[src/rtl/clock_mode_ctrl_if.sv]
// Front-panel / timekeeper bundle for clock_mode_ctrl.
// The slave modport is the controller; the master modport is its environment
// (keys, prescaler strobe and timekeeper).
//
// Signalling rules: there is no valid/ready pairing on this bundle. Every
// strobe (sample_tick in, load out) is a single-cycle pulse that the receiver
// must accept in the cycle it is high. The receiver never stalls it. All
// other signals are levels that are sampled on every rising clock edge.
interface clock_mode_ctrl_if;
    logic        key_mode;
    logic        key_add;
    logic        sample_tick;
    logic [4:0]  hour;
    logic [5:0]  minute;
    logic [5:0]  second;
    logic        run_en;
    logic        load;
    logic [4:0]  load_hour;
    logic [5:0]  load_minute;
    logic [15:0] digits;
    logic [3:0]  blank;
    logic [1:0]  mode;

    modport slave (
        input  key_mode, key_add, sample_tick, hour, minute, second,
        output run_en, load, load_hour, load_minute, digits, blank, mode
    );

    modport master (
        output key_mode, key_add, sample_tick, hour, minute, second,
        input  run_en, load, load_hour, load_minute, digits, blank, mode
    );
endinterface

[src/rtl/clock_mode_ctrl.sv]
// Mode and time-setting controller for the digital clock.
// Debounces the mode/add keys, runs the SHOW_HM/SHOW_MS/SET_MIN/SET_HOUR state
// machine, freezes and reloads the timekeeper and drives four BCD digits plus
// a per-digit blank mask. The FSM state is visible on the mode output.
// Optional feature macro: CLOCK_MODE_AUTOREPEAT_EN (add-key auto-repeat in the
// set states). Without it each physical add press gives one increment.
module clock_mode_ctrl #(
    parameter int DEBOUNCE_SAMPLES = 4,
    parameter int BLINK_SAMPLES    = 16,
    parameter int REPEAT_DELAY     = 32,
    parameter int REPEAT_RATE      = 8
) (
    input logic              clock,
    input logic              reset,
    clock_mode_ctrl_if.slave bus
);

    typedef enum logic [1:0] {
        SHOW_HM  = 2'd0,
        SHOW_MS  = 2'd1,
        SET_MIN  = 2'd2,
        SET_HOUR = 2'd3
    } mode_t;

    localparam logic [3:0] DB_LIMIT    = 4'(DEBOUNCE_SAMPLES);
    localparam logic [7:0] BLINK_LIMIT = 8'(BLINK_SAMPLES);

    // Index 0 is the mode key, index 1 is the add key.
    logic [1:0] raw_key;
    logic [1:0] key_level;
    logic [1:0] key_press;
    logic [3:0] db_cnt [2];

    mode_t      state;
    logic       run_en_q;
    logic       load_q;
    logic [4:0] load_hour_q;
    logic [5:0] load_minute_q;
    logic [4:0] e_hour;
    logic [5:0] e_min;
    logic       blink;
    logic [7:0] blink_cnt;
    logic       rep_press;
    logic       mode_evt;
    logic       add_evt;
    logic       in_set;

    assign raw_key = {bus.key_add, bus.key_mode};
    assign in_set  = state[1];

    // Splits a 0..59 value into tens/units BCD nibbles.
    function automatic logic [7:0] to_bcd(input logic [5:0] v);
        logic [3:0] tens;
        logic [3:0] units;
        tens  = 4'(v / 6'd10);
        units = 4'(v % 6'd10);
        return {tens, units};
    endfunction

    // Per-key debounce on sample_tick; a 0->1 acceptance emits a one-cycle press.
    always_ff @(posedge clock or negedge reset) begin
        if (!reset) begin
            key_level <= '0;
            key_press <= '0;
            db_cnt[0] <= '0;
            db_cnt[1] <= '0;
        end else begin
            key_press <= '0;
            if (bus.sample_tick) begin
                for (int k = 0; k < 2; k++) begin
                    if (raw_key[k] == key_level[k]) begin
                        db_cnt[k] <= '0;
                    end else if (db_cnt[k] + 4'd1 == DB_LIMIT) begin
                        db_cnt[k]    <= '0;
                        key_level[k] <= raw_key[k];
                        key_press[k] <= raw_key[k];
                    end else begin
                        db_cnt[k] <= db_cnt[k] + 4'd1;
                    end
                end
            end
        end
    end

`ifdef CLOCK_MODE_AUTOREPEAT_EN
    localparam logic [7:0] REP_DELAY = 8'(REPEAT_DELAY);
    localparam logic [7:0] REP_RATE  = 8'(REPEAT_RATE);

    logic [7:0] rep_cnt;
    logic       rep_armed;

    // Counts held samples after a press; fires after REPEAT_DELAY, then every REPEAT_RATE.
    // Counting only while the raw key is still high stops repeats during the release debounce.
    always_ff @(posedge clock or negedge reset) begin
        if (!reset) begin
            rep_cnt   <= '0;
            rep_armed <= 1'b0;
            rep_press <= 1'b0;
        end else begin
            rep_press <= 1'b0;
            if (!in_set || !key_level[1] || key_press[1] || key_press[0]) begin
                rep_cnt   <= '0;
                rep_armed <= 1'b0;
            end else if (bus.sample_tick && raw_key[1]) begin
                if (rep_cnt + 8'd1 == (rep_armed ? REP_RATE : REP_DELAY)) begin
                    rep_cnt   <= '0;
                    rep_armed <= 1'b1;
                    rep_press <= 1'b1;
                end else begin
                    rep_cnt <= rep_cnt + 8'd1;
                end
            end
        end
    end
`else
    // No auto-repeat: the expression folds to 0 for any legal parameter value,
    // keeping the repeat parameters referenced for drop-in compatibility.
    assign rep_press = (REPEAT_DELAY < 0) || (REPEAT_RATE < 0);
`endif

    // Mode beats add when both pulse in the same cycle.
    assign mode_evt = key_press[0];
    assign add_evt  = key_press[1] | rep_press;

    // Mode FSM with edit registers, timekeeper control and blink phase.
    always_ff @(posedge clock or negedge reset) begin
        if (!reset) begin
            state         <= SHOW_HM;
            run_en_q      <= 1'b1;
            load_q        <= 1'b0;
            load_hour_q   <= '0;
            load_minute_q <= '0;
            e_hour        <= '0;
            e_min         <= '0;
            blink         <= 1'b0;
            blink_cnt     <= '0;
        end else begin
            load_q <= 1'b0;
            if (mode_evt) begin
                case (state)
                    SHOW_HM: state <= SHOW_MS;
                    SHOW_MS: begin
                        state     <= SET_MIN;
                        e_hour    <= bus.hour;
                        e_min     <= bus.minute;
                        run_en_q  <= 1'b0;
                        blink     <= 1'b0;
                        blink_cnt <= '0;
                    end
                    SET_MIN: state <= SET_HOUR;
                    default: begin
                        state         <= SHOW_HM;
                        load_q        <= 1'b1;
                        load_hour_q   <= e_hour;
                        load_minute_q <= e_min;
                        run_en_q      <= 1'b1;
                        blink         <= 1'b0;
                        blink_cnt     <= '0;
                    end
                endcase
            end else if (add_evt && in_set) begin
                if (state == SET_MIN) begin
                    e_min <= (e_min == 6'd59) ? 6'd0 : e_min + 6'd1;
                end else begin
                    e_hour <= (e_hour == 5'd23) ? 5'd0 : e_hour + 5'd1;
                end
                blink     <= 1'b0;
                blink_cnt <= '0;
            end else if (in_set && bus.sample_tick) begin
                if (blink_cnt + 8'd1 == BLINK_LIMIT) begin
                    blink_cnt <= '0;
                    blink     <= ~blink;
                end else begin
                    blink_cnt <= blink_cnt + 8'd1;
                end
            end
        end
    end

    // Registered display: digit selection and blink mask follow the state.
    always_ff @(posedge clock or negedge reset) begin
        if (!reset) begin
            bus.digits <= '0;
            bus.blank  <= '0;
        end else begin
            case (state)
                SHOW_MS: begin
                    bus.digits <= {to_bcd(bus.minute), to_bcd(bus.second)};
                    bus.blank  <= 4'b0000;
                end
                SET_MIN: begin
                    bus.digits <= {to_bcd({1'b0, e_hour}), to_bcd(e_min)};
                    bus.blank  <= blink ? 4'b0011 : 4'b0000;
                end
                SET_HOUR: begin
                    bus.digits <= {to_bcd({1'b0, e_hour}), to_bcd(e_min)};
                    bus.blank  <= blink ? 4'b1100 : 4'b0000;
                end
                default: begin
                    bus.digits <= {to_bcd({1'b0, bus.hour}), to_bcd(bus.minute)};
                    bus.blank  <= 4'b0000;
                end
            endcase
        end
    end

    assign bus.mode        = state;
    assign bus.run_en      = run_en_q;
    assign bus.load        = load_q;
    assign bus.load_hour   = load_hour_q;
    assign bus.load_minute = load_minute_q;

endmodule

[src/flat_wrapper.sv]
// flat-port wrapper written by rule: the top's interface ports become plain ports
module clock_mode_ctrl_flat 
#(
    parameter int DEBOUNCE_SAMPLES = 4,
    parameter int BLINK_SAMPLES    = 16,
    parameter int REPEAT_DELAY     = 32,
    parameter int REPEAT_RATE      = 8
)
  (clock, reset, bus_key_mode, bus_key_add, bus_sample_tick, bus_hour, bus_minute, bus_second, bus_run_en, bus_load, bus_load_hour, bus_load_minute, bus_digits, bus_blank, bus_mode);
  clock_mode_ctrl_if bus_i ();
  input logic clock;
  input logic reset;
  input wire logic [$bits(bus_i.key_mode)-1:0] bus_key_mode;
  input wire logic [$bits(bus_i.key_add)-1:0] bus_key_add;
  input wire logic [$bits(bus_i.sample_tick)-1:0] bus_sample_tick;
  input wire logic [$bits(bus_i.hour)-1:0] bus_hour;
  input wire logic [$bits(bus_i.minute)-1:0] bus_minute;
  input wire logic [$bits(bus_i.second)-1:0] bus_second;
  output wire logic [$bits(bus_i.run_en)-1:0] bus_run_en;
  output wire logic [$bits(bus_i.load)-1:0] bus_load;
  output wire logic [$bits(bus_i.load_hour)-1:0] bus_load_hour;
  output wire logic [$bits(bus_i.load_minute)-1:0] bus_load_minute;
  output wire logic [$bits(bus_i.digits)-1:0] bus_digits;
  output wire logic [$bits(bus_i.blank)-1:0] bus_blank;
  output wire logic [$bits(bus_i.mode)-1:0] bus_mode;
  assign bus_i.key_mode = bus_key_mode;
  assign bus_i.key_add = bus_key_add;
  assign bus_i.sample_tick = bus_sample_tick;
  assign bus_i.hour = bus_hour;
  assign bus_i.minute = bus_minute;
  assign bus_i.second = bus_second;
  assign bus_run_en = bus_i.run_en;
  assign bus_load = bus_i.load;
  assign bus_load_hour = bus_i.load_hour;
  assign bus_load_minute = bus_i.load_minute;
  assign bus_digits = bus_i.digits;
  assign bus_blank = bus_i.blank;
  assign bus_mode = bus_i.mode;
  clock_mode_ctrl #(.DEBOUNCE_SAMPLES(DEBOUNCE_SAMPLES), .BLINK_SAMPLES(BLINK_SAMPLES), .REPEAT_DELAY(REPEAT_DELAY), .REPEAT_RATE(REPEAT_RATE)) u_core (.clock(clock), .reset(reset), .bus(bus_i));
endmodule
[config.mk]
export PLATFORM = ihp-sg13g2
export DESIGN_NAME = clock_mode_ctrl_flat
export DESIGN_NICKNAME = d
export VERILOG_FILES = /design/src/rtl/clock_mode_ctrl_if.sv /design/src/rtl/clock_mode_ctrl.sv /design/src/flat_wrapper.sv
export SDC_FILE = /design/constraint.sdc
export NUM_CORES = 1
export LEC_CHECK = 0
export ABC_AREA = 0
export BUFFER_PORTS_ARGS = -buffer_cell sg13g2_buf_2
export CORE_MARGIN = 24
export CORE_UTILIZATION = 40
export DETAILED_ROUTE_END_ITERATION = 10
export PLACE_DENSITY = 0.57
export SLEW_MARGIN = 15
export SYNTH_ARGS = -nofsm -noshare
export SYNTH_HDL_FRONTEND = slang
export SYNTH_SLANG_ARGS = --single-unit
export TNS_END_PERCENT = 50
[constraint.sdc]
create_clock -name clock -period 1.85 [get_ports clock]
set_input_delay 0.37 -clock clock [delete_from_list [all_inputs] [get_ports clock]]
set_output_delay 0.37 -clock clock [all_outputs]
set_load 0.03 [all_outputs]
Word-level counts from Yosys, hierarchy flattened

Cells that the tools add are included.
Widths: inputs -> output; s select.

Bitwise gates (word level): 5
Eq/ne operators: 13
Div/mod/pow operators: 10
Reductions and logical operators: 18
Add/subtract/negate cells: 5
Muxes and demuxes: 37

Operators by type and width:

| kind                | count |
|---|---|
| $mux 8              | 5 |
| $pmux 16 s2         | 1 |
| $mux 6              | 5 |
| $mux 5              | 5 |
| $mux 4              | 5 |
| $div 6x4->6 const B | 3 |
| $mod 6x4->6 const B | 3 |
| $reduce_and 3->1    | 5 |
| $div 5x4->6 const B | 2 |
| $mod 5x4->6 const B | 2 |
| $mux 1              | 11 |
| $add 4x1->4 const B | 2 |
| $add 8x1->8 const B | 1 |
| $eq 4x3->1 const B  | 2 |
| $eq 8x5->1 const B  | 1 |
| $pmux 4 s2          | 1 |
| $add 6x1->6 const B | 1 |
| $eq 6x6->1 const B  | 1 |
| $pmux 2 s3          | 1 |
| $reduce_and 2->1    | 3 |
| $reduce_bool 3->1   | 2 |
| $add 5x1->5 const B | 1 |
| $eq 5x5->1 const B  | 1 |
| $not 1->1           | 5 |
| other kinds (12)    | 19 |

Flip-flop bits (word level): 67
Bits of input ports: 22
Output and inout bits: 35

Longest topological paths before layout

Gate-level depths: netlist (run 1).

Depth in word-level cells: 6
Mapped depth: 7

Least setup slack after synthesis (run 1)

No wires, ideal clock.

Path kind: flip-flop to flip-flop
Start point: reg u_core.state[0], in the netlist u_core.bus.mode[0]
End point: reg u_core.bus.digits[4] (netlist name)
Data required time: 1.723 ns
Arrival time: 1.110 ns
Clock period less this slack: 1.237 ns
Buffers on the path: 2
Stages on the path, launching flop included: 8
Setup slack: 0.613 ns
Library setup time: 0.127 ns
Cells stage by stage: dfrbpq_1 > buf_8 > nor2b_2 > mux2_1 > buf_2 > mux2_1 > mux2_1 > o21ai_1

Longest elaborated chain between the ends: 3
Elaborated cells on any way between the ends: 5

Ends and longest elaborated chain:

| item                             | line                   | RTL |
|---|---|---|
| start, declared                  | clock_mode_ctrl.sv:34  | `mode_t state;` |
| start signal, assigned           | clock_mode_ctrl.sv:128 | `state <= SHOW_HM;` |
| start signal, assigned           | clock_mode_ctrl.sv:141 | `SHOW_HM: state <= SHOW_MS;` |
| start signal, assigned           | clock_mode_ctrl.sv:143 | `state <= SET_MIN;` |
| $eq 2x2->1                       | clock_mode_ctrl.sv:186 | `case (state)` |
| $reduce_or 2->1 (no source line) | --                     |  |
| $pmux 16 s2 *                    | clock_mode_ctrl.sv:186 |  |

Every way passes the cells marked *; elsewhere a longest branch is shown, timed or not.
A chain may end at the register's enable or synchronous reset.

Worst setup path after layout (run 1)

Start point: reg u_core.state[1], in the netlist u_core.bus.mode[1]
End point: out bus_mode[1]

RTL lines:

| item          | line               | RTL |
|---|---|---|
| end, declared | flat_wrapper.sv:25 | `output wire logic [$bits(bus_i.mode)-1:0] bus_mode;` |

No word-level cell between the ends.

==> key figures, run 1 <==
Status
  • Status: finished, violations left
  • Failing checks: max-fanout violations

STA
  • Worst hold slack: 0.231 ns
  • RSZ-0062 raised after global routing: false
  • Pins over their fanout limit: 1
  • Final count of pins violating max slew: 0
  • Clock Skews: 0.00308 ns
  • Hold Vio Cnt, Final: 0
  • Crit share post-route: 79.6%
  • Final setup fails: 0
  • Max-slew headroom: 89.1%
  • Minimum clock period: 1.47 ns
  • Setup Total Neg Slack: 0 ns
  • Peak Freq: 0.679 GHz
  • Tightest Pin Transition: 0.273 ns

Global route
  • Metal2 Track Usage GR: 14.0%
  • GR Metal4 Demand/Resource: 0%
  • Largest net degree at the start of global routing: 17
  • Initial antenna violation count: 0
  • First-pass GRT wire length: 20800 um
  • Number of global-route vias before repair: 3263
  • Metal3 Usage GRT: 8.53%
  • GR peak layer: Metal2
  • GRT overflow: 0
  • Total GRT Usage: 5.49%

Route
  • Final WL: 13400 um
  • Routed vias: 3264
  • DRC viols: 0
  • Via/cell ratio: 6.29
  • Routed wire length per instance: 25.7 um
  • ANT nets after route: 0
  • DR iter-0 viols: 173
  • Drt first pass iters: 4

Worst setup path
  • Required time worst endpoint: 1.48 ns
  • Crit path capture type: output pin
  • Crit path buf inv count: 3
  • Worst setup SP type: flip-flop
  • Most used cell, CP: buf_1
  • Crit path max-delay family: buffers and inverters
  • Cells along the critical path: buf_1 -> buf_1 -> buf_2
  • Crit path max fanout: 8
  • Critical Path AT: 1.10 ns
  • Crit-path slowest cell: buf_1
  • Max incr delay on CP: 0.23 ns
  • Setup Crit Path Kind: flip-flop to output pin

Logic synthesis
  • Post-synthesis average cell area: 15.8 um^2
  • Sequential fraction of the synthesis area: 44.0%
  • Yosys reg bits: 63
  • Synthesis Warnings: 1
  • Synth cell types: 36
  • Cells after Synth: 444
  • Syn Std Cell Area: 7010 um^2

Placement
  • Placed cells: 501
  • Port Buf Inserts: 54
  • Post-place instance area: 7350 um^2
  • Placer Congestion: 0.476
  • Post-DP HPWL: 10600 um

Clock network
  • Clock-pin slew on the worst setup and hold paths: 0.03 ns
  • CTS buffer count: 17
  • Post-CTS Hold Buffers: 0
  • Post-CTS Setup Inserts: 0
  • Clock sinks: 63
  • CTS tree: built
  • Clock Tree Root: buf_4
  • Post-CTS sizing: 0
  • Clk Latency, worst-skew pair: 0.32 ns
  • Clock H-tree levels: 4
  • Clock Tree Buf Depth: 2

Power and ir drop
  • P_leak: 610 nW
  • Tot Pwr: 5.10 mW
  • PwrDens: 658 nW/um^2
  • VDD IR max: 5.23 mV

Final layout
  • Final non-filler cell total: 519
  • Share of layout cells above drive strength 1: 16.2%
  • Most frequent cells in the layout: dfrbpq_1, buf_2, o21ai_1, buf_1, nor2_1
  • Nets: 542
  • Design area: 7750 um^2
  • P&R area growth vs syn: 10.5%
  • Commonest non-fill, non-tap cell in the layout: dfrbpq_1
  • Antenna cells: 0

Floorplan
  • Die Y: 180 um
  • Die area: 32600 um^2
  • Tap cells: 0
  • IO Count: 57
  • FP Rows: 34
  • Die width: 180 um
  • Core area: 17000 um^2
  • Initial core utilization: 41.3%

Flow run
  • Max_cap viols: 0

Worst hold path
  • HP Class: input port to flip-flop
path summary, 6_finish.rpt:
kind	startpoint	to	slack, ns	cells past startpoint
max	u_core.bus.mode[1]	bus_mode[1]	0.38	3
min	bus_key_mode	u_core.key_press[0]	0.23	3
max reg2reg	u_core.bus.mode[1]	u_core.blink_cnt[7]	0.51	6
min reg2reg	u_core.db_cnt[3]	u_core.key_press[1]	0.28	1
max in group asynchronous	reset	u_core.bus.digits[8]	1.09	3
min in group asynchronous	reset	u_core.e_min[0]	0.38	2
tightest hold or removal path, cell delays in order:
cell      delay (ns)
buf_2           0.07
nand2b_1        0.05
nor4_1          0.04
per-layer routing:
layer	wire [um]	share of wire (%)
Metal2	7350	55
Metal3	5700	43
Metal4	313	2.3
Metal5	0	0
flip-flops by register name (all words and copies together), names as in the netlist:
register / count
u_core.key_level: 2
u_core.bus.load_minute: 6
u_core.db_cnt: 8
u_core.bus.digits: 14
u_core.bus.load: 1
u_core.blink: 1
u_core.bus.load_hour: 5
u_core.e_min: 6
u_core.bus.mode: 2
u_core.bus.run_en: 1
u_core.key_press: 2
u_core.blink_cnt: 8
u_core.e_hour: 5
u_core.bus.blank: 2
logic make-up after synthesis:
family | count (synthesis) | synth area share, %
muxes | 30 | 7.79
DFF | 63 | 44.0
other | 1 | 0.103
buffers and inverters | 60 | 8.10
AOI/OAI and AO/OA | 102 | 14.9
and+or+nand+nor | 173 | 22.0
xor gates and xnor gates | 15 | 3.10
Yosys cell counts:
cell      instances  area, um^2
a221oi_1          9         131
buf_4             5        72.6
buf_8             7         165
tielo             1        7.26
xnor2_1           9         131
mux2_1           29         526
xor2_1            6        87.1
a22oi_1          11         119
nor4_1            3        32.7
and3_1            4        50.8
and4_1            1        14.5
buf_2            14         127
nor2_1           36         261
dfrbpq_1         63        3090
nand2_2           1        10.9
a21o_1           12         152
o21ai_1          41         372
and2_2            1        10.9
nand2b_1         23         209
nand3b_1          4        50.8
and2_1            5        45.4
nor2b_2           3        38.1
nor3_1           14         127
nor2b_1          19         172
nand2b_2          1        14.5
nor2_2            3        32.7
inv_1            24         131
a21oi_2           2        29.0
or3_1             4        50.8
a21oi_1          27         245
nand3_1           8        72.6
mux2_2            1        20.0
nand4_1           7        76.2
buf_1            10        72.6
nand2_1          31         225
or2_1             5        45.4
per-stage QoR:
step                util [%]  worst slack (ns)
detailed placement      43.3             0.420
global route            45.7             0.279
finish                  45.7             0.378
global placement        43.3             0.415
CTS                     45.7             0.331
floorplan                  -             0.613
area by class of cell:
class                   count  area [um^2]
repair buffers             92          767
fillers                  1059         9220
inverters                  24          131
tie cells                   2         14.5
flip-flops and latches     63         3090
multi-input cells         320         3350
clock inverters             1         5.44
clock buffers              17          392
report_power, final:
group	switching, mW	internal [mW]
clock	0.372	0.650
sequential	0.162	2.34
combinational	0.892	0.676
Power figures use the tool's default switching activity.
==> inputs of run 2 (changes only) <==
- ABC_AREA: 0 -> 1
- PLACE_DENSITY: 0.57 -> 0.61
- clock period: 1.85 -> 1.2 ns (I/O delays scaled with it)
==> run 2 against run 1 <==
Against the previous run:
- the flow finishes with violations (max-fanout violations, negative setup slack)
- sequential share of layout area is 0.96 points lower
- via count up 1.9%
- critical path depth rose by 12
- register-to-register slack worse by 0.71 ns
- final area rose by 2.6%
- cell count is 18% higher
- sequential power is 53% higher
- utilization increased by 10 points
- count of clock-buffer cells in the layout rose by 14
- combinational power up 120%
- sequential cell count is the same
==> key figures, run 2 <==
Floorplan
  • Core area: 14300 um^2
  • Initial core utilization: 41.7%
  • Die width: 170 um
  • Die area: 28900 um^2
  • Tap cells: 0
  • FP Rows: 31
  • Die Y: 170 um
  • IO Count: 57

Global route
  • First-pass GRT wire length: 20300 um
  • Total GRT Usage: 6.25%
  • Initial antenna violation count: 0
  • GR Metal4 Demand/Resource: 0%
  • Largest net degree at the start of global routing: 17
  • GR peak layer: Metal2
  • Metal2 Track Usage GR: 15.7%
  • GRT overflow: 0
  • Number of global-route vias before repair: 3398
  • Metal3 Usage GRT: 9.97%

Worst hold path
  • Min-Delay Endpoint: u_core.key_press[0]
  • Hold path start: bus_key_mode
  • Hold Path Stages: 3
  • HP Class: input port to flip-flop

Final layout
  • Design area: 7950 um^2
  • Top Registers: u_core.bus.digits: 14 flops, u_core.blink_cnt: 8 flops, u_core.db_cnt: 8 flops
  • Max reg flops: 14
  • Fillers: 822
  • Share of layout cells above drive strength 1: 22.6%
  • Final non-filler cell total: 611
  • Commonest non-fill, non-tap cell in the layout: buf_1
  • Most frequent cells in the layout: buf_1, buf_2, nand2_1, inv_1, dfrbpq_1
  • Most flops, register: u_core.bus.digits
  • Antenna cells: 0
  • Nets: 620
  • P&R area growth vs syn: 33.6%

Status
  • Failing checks: max-fanout violations, negative setup slack
  • Status: finished, violations left

STA
  • Peak Freq: 0.713 GHz
  • Minimum clock period: 1.40 ns
  • Setup Total Neg Slack: -1.31 ns
  • Pins over their fanout limit: 1
  • Final count of pins violating max slew: 0
  • Tightest Pin Transition: 0.231 ns
  • Final worst slack: -0.202 ns
  • Crit share post-route: 117%
  • Final setup fails: 11
  • RSZ-0062 raised after global routing: true
  • Clock Skews: 0.00635 ns
  • Max-slew headroom: 90.8%
  • Hold Vio Cnt, Final: 0

Clock network
  • Clock-pin slew on the worst setup and hold paths: 0.03 ns
  • CTS buffer count: 17
  • Post-CTS Hold Buffers: 0
  • Clk Latency, worst-skew pair: 0.34 ns
  • Clock Tree Root: buf_4
  • Clock Tree Buf Depth: 2
  • Clock sinks: 63
  • CTS tree: built
  • Clock H-tree levels: 4

Route
  • ANT nets after route: 0
  • Routed vias: 3325
  • DRC viols: 0
  • Via/cell ratio: 5.44
  • Routed wire length per instance: 21.0 um
  • DR iter-0 viols: 163
  • Final WL: 12800 um
  • Drt first pass iters: 4

Placement
  • Post-DP HPWL: 9790 um
  • Port Buf Inserts: 54
  • Placed cells: 551
  • Post-place instance area: 7020 um^2
  • Placer Congestion: 0.506

Worst setup path
  • Crit path max fanout: 5
  • R2R Path Start: u_core.bus.mode[1]
  • Reg2reg end: u_core.bus.digits[2]
  • R2R depth: 15
  • Reg2Reg Setup Slack: -0.20 ns
  • Crit path capture type: flip-flop
  • Setup Crit Path Kind: flip-flop to flip-flop
  • Required time worst endpoint: 1.42 ns
  • Critical Path AT: 1.63 ns
  • Worst setup SP type: flip-flop

Logic synthesis
  • Yosys top cell by area: dfrbpq_1
  • Synthesis Warnings: 1
  • Top cells by instance count after synthesis: nand2_1, inv_1, dfrbpq_1
  • Ys flop type: dfrbpq_1
  • Most frequent cell after synthesis: nand2_1
  • Top cell type's share of synthesized area: 51.8%
  • Synth cell types: 22
  • Yosys reg bits: 63
  • Sequential fraction of the synthesis area: 51.8%
  • Post-synthesis average cell area: 14.1 um^2
  • Cells after Synth: 422
  • Syn Std Cell Area: 5950 um^2
  • Ranking of synthesized cells by area: dfrbpq_1, nand2_1, a21oi_1

Power and ir drop
  • VDD IR max: 18.7 mV
  • P_leak: 440 nW
  • PwrDens: 1140 nW/um^2

Flow run
  • Max_cap viols: 0
## run 2: layer usage
metal	wire, um	vias to the layer above
Metal1	-	1780
Metal3	5630	68
Metal5	0	-
Metal2	6860	1477
Metal4	350	0
## run 2: layout make-up
class | instances | area, um^2 | area share, %
tie | 2 | 14.5 | 0.183
multi-input combinational | 278 | 2490 | 31.4
inverter | 66 | 374 | 4.70
clock buffer | 31 | 494 | 6.21
timing repair buffer | 170 | 1480 | 18.6
sequential | 63 | 3090 | 38.9
clock inverter | 1 | 5.44 | 0.0685
## run 2: logic make-up after synthesis
logic type | count (synthesis) | synth area share, %
and+or+nand+nor | 183 | 24.5
AOI/OAI and AO/OA | 93 | 14.6
buffers and inverters | 80 | 8.38
DFF | 63 | 51.8
xor gates and xnor gates | 2 | 0.488
other | 1 | 0.122
## run 2: worst max path at each step
stage	start	to	slack (ns)	cells after the start
after detailed placement	u_core.bus.mode[1]	u_core.bus.digits[3]	-0.16	13
after floorplan	u_core.bus.mode[0]	u_core.bus.digits[3]	-0.14	13
after global routing	u_core.bus.mode[1]	u_core.bus.digits[3]	-0.31	13
final	u_core.bus.mode[1]	u_core.bus.digits[2]	-0.20	15
after CTS	u_core.bus.mode[1]	u_core.bus.digits[3]	-0.13	13
after global placement	bus_minute[5]	u_core.bus.digits[10]	-0.08	14
## run 2: worst max-delay path, cell delays in order (launching register included)
cell and delay [ns]:
dfrbpq_2 0.20, buf_2 0.09, nor2_2 0.11, buf_1 0.10
nand2b_1 0.06, nand2_1 0.05, a21oi_2 0.07, nand2_2 0.06
nand3_1 0.11, nand3_1 0.08, buf_1 0.08, nand2_2 0.05
nand2_2 0.05, nand2_2 0.07, a21oi_2 0.07, nor2b_1 0.04
## run 2: repair_timing
item | in CTS | in global routing
setup buffers | 24 | 8
endpoints found under the setup margin | 26 | 34
pin swaps | 14 | 15
gates resized for setup | 32 | 25
## run 2: where the power goes
group | switching [mW] | internal, mW | total, mW
combinational | 2.06 | 1.41 | 3.47
sequential | 0.155 | 3.67 | 3.83
clock | 0.644 | 1.14 | 1.78
## run 2: stage by stage
step | worst slack, ns | util [%] | total power, mW | hold slack (ns)
4_1_cts | -0.127 | 54.6 | 8.91 | 0.0723
5_1_grt | -0.309 | 55.7 | 9.67 | 0.0524
3_3_place_gp | -0.0821 | 49.1 | 6.68 | 0.238
2_1_floorplan | -0.143 | - | 5.67 | 0.231
3_5_place_dp | -0.162 | 49.1 | 6.77 | 0.239
6_report | -0.202 | 55.7 | 9.08 | 0.0878
==> inputs of run 3 (changes only) <==
- PLACE_DENSITY: 0.61 -> default
- REMOVE_ABC_BUFFERS: default -> 1
==> run 3 against run 2 <==
Against the previous run:
- the flow still finishes with violations (max-fanout violations, negative setup slack)
- total power shrank 3.0%
- largest power group unchanged
- non-clock buffer count shrank 4
- critical path depth shrank 3
- global-route usage shrank 0.21 points
==> key figures, run 3 (synthesis results as in run 2) <==
STA
  • Minimum clock period: 1.39 ns
  • RSZ-0062 raised after global routing: true
  • Tightest Pin Transition: 0.221 ns
  • Final count of pins violating max slew: 0
  • Peak Freq: 0.721 GHz
  • Hold Vio Cnt, Final: 0
  • Pins over their fanout limit: 1
  • Clock Skews: 0.00365 ns
  • Final worst slack: -0.187 ns
  • Final setup fails: 9
  • Max-slew headroom: 91.2%
  • Crit share post-route: 116%

Route
  • Drt first pass iters: 4
  • Final WL: 13000 um
  • Routed vias: 3324
  • DRC viols: 0
  • DR iter-0 viols: 172
  • ANT nets after route: 0
  • Routed wire length per instance: 21.9 um
  • Via/cell ratio: 5.61

Final layout
  • Max reg flops: 14
  • Antenna cells: 0
  • Most flops, register: u_core.bus.digits
  • P&R area growth vs syn: 32.1%
  • Most frequent cells in the layout: buf_1, buf_2, inv_1, nand2_1, dfrbpq_1
  • Post-route core utilization: 55.0%
  • Share of layout cells above drive strength 1: 24.8%
  • Commonest non-fill, non-tap cell in the layout: buf_1
  • Nets: 616
  • Top Registers: u_core.bus.digits: 14 flops, u_core.blink_cnt: 8 flops, u_core.db_cnt: 8 flops

Worst hold path
  • Hold path start: bus_key_add
  • HP Class: input port to flip-flop

Clock network
  • CTS tree: built
  • Post-CTS Hold Buffers: 0
  • Clock Tree Buf Depth: 2
  • Clock-pin slew on the worst setup and hold paths: 0.03 ns
  • Clk Latency, worst-skew pair: 0.33 ns
  • Clock H-tree levels: 4
  • Clock sinks: 63
  • CTS buffer count: 17
  • Clock Tree Root: buf_4

Worst setup path
  • Most used cell, CP: o21ai_1
  • Crit-path slowest cell: dfrbpq_2
  • R2R Path Start: u_core.bus.mode[1]
  • Worst setup SP type: flip-flop
  • Required time worst endpoint: 1.41 ns
  • Critical Path AT: 1.59 ns
  • Crit path capture type: flip-flop
  • Max incr delay on CP: 0.21 ns
  • Crit path max fanout: 8
  • Cells along the critical path: inv_4 -> nand2_2 -> buf_1 -> nand2_2 -> o21ai_1 -> buf_2 -> buf_8 -> o21ai_1 -> o21ai_1 -> nor2_1 -> a21oi_1 -> a21oi_1
  • Worst Setup SP: u_core.bus.mode[1]
  • Setup Crit Path Kind: flip-flop to flip-flop

Global route
  • Metal2 Track Usage GR: 15.6%
  • Total GRT Usage: 6.05%
  • GRT overflow: 0
  • Number of global-route vias before repair: 3092
  • GR Metal4 Demand/Resource: 0%
  • Largest net degree at the start of global routing: 17
  • First-pass GRT wire length: 19700 um
  • Metal3 Usage GRT: 9.29%
  • Initial antenna violation count: 0
  • GR peak layer: Metal2

Flow run
  • Max_cap viols: 0

Floorplan
  • Die Y: 170 um
  • Die width: 170 um
  • Core area: 14300 um^2
  • Initial core utilization: 41.7%
  • Tap cells: 0
  • IO Count: 57
  • FP Rows: 31
  • Die area: 28900 um^2

Status
  • Status: finished, violations left
  • Failing checks: max-fanout violations, negative setup slack

Power and ir drop
  • VDD IR max: 16.8 mV
  • PwrDens: 1120 nW/um^2
  • Tot Pwr: 8.81 mW
  • P_leak: 442 nW

Placement
  • Placer Congestion: 0.517
  • Post-DP HPWL: 9860 um
  • Port Buf Inserts: 54
-- run 3: cell types whose count changed in the layout (fill, tap and decap cells not counted), sizes merged --
cell / change
buf: -18
-- run 3: layout make-up --
| cell class | instances | area [um^2] |
|---|---|---|
| inverter | 66 | 374 |
| fill | 836 | 6420 |
| sequential | 63 | 3090 |
| multi-input combinational | 278 | 2550 |
| clock buffer | 17 | 392 |
| tie | 2 | 14.5 |
| clock inverter | 1 | 5.44 |
| timing repair buffer | 166 | 1440 |
-- run 3: through the flow --
step	cell area, um^2	setup WS [ns]	setup TNS, ns	std cells	hold slack, ns
4_1_cts	7560	-0.0958	-0.667	581	0.0717
5_1_grt	7860	-0.259	-2.53	593	0.0683
3_5_place_dp	7010	-0.212	-4.18	552	0.242
2_1_floorplan	5830	-0.281	-2.70	409	0.231
6_report	7860	-0.187	-1.05	593	0.0907
3_3_place_gp	7010	-0.153	-2.68	552	0.240
-- run 3: path summary, 6_finish.rpt --
| kind | to | slack, ns | cells past startpoint |
|---|---|---|---|
| setup / recovery | u_core.bus.digits[1] | -0.19 | 12 |
| hold / removal | u_core.key_press[1] | 0.09 | 3 |
| setup reg to reg | u_core.bus.digits[1] | -0.19 | 12 |
| hold reg to reg | u_core.key_press[0] | 0.25 | 1 |
| max in group asynchronous | u_core.bus.load_minute[4] | 0.68 | 3 |
| min in group asynchronous | u_core.e_hour[3] | 0.15 | 1 |
-- run 3: per-layer routing --
metal | part of all wire (%) | vias up | routed length [um]
Metal1 | - | 1757 | -
Metal2 | 54 | 1466 | 7020
Metal3 | 42 | 101 | 5420
Metal4 | 4.5 | 0 | 581
Metal5 | 0 | - | 0
-- run 3: repair_timing --
| item | 4_1_cts | 5_1_grt |
|---|---|---|
| gates resized for setup | 19 | 47 |
| setup buffers | 11 | 12 |
| pin swaps | 13 | 19 |
| setup endpoints to repair | 40 | 38 |
-- run 3: critical path: cells and delay by family (launching register included) --
kind                   cells  cell delay [ns]
buffers and inverters      4             0.32
DFF                        1             0.21
and+or+nand+nor            3             0.25
AOI/OAI and AO/OA          5             0.47
-- run 3: power by group --
group	total (mW)	internal, mW	switching [mW]
registers	3.83	3.67	0.155
clock network	1.59	1.01	0.585
logic	3.39	1.31	2.08
total	8.81	5.98	2.82
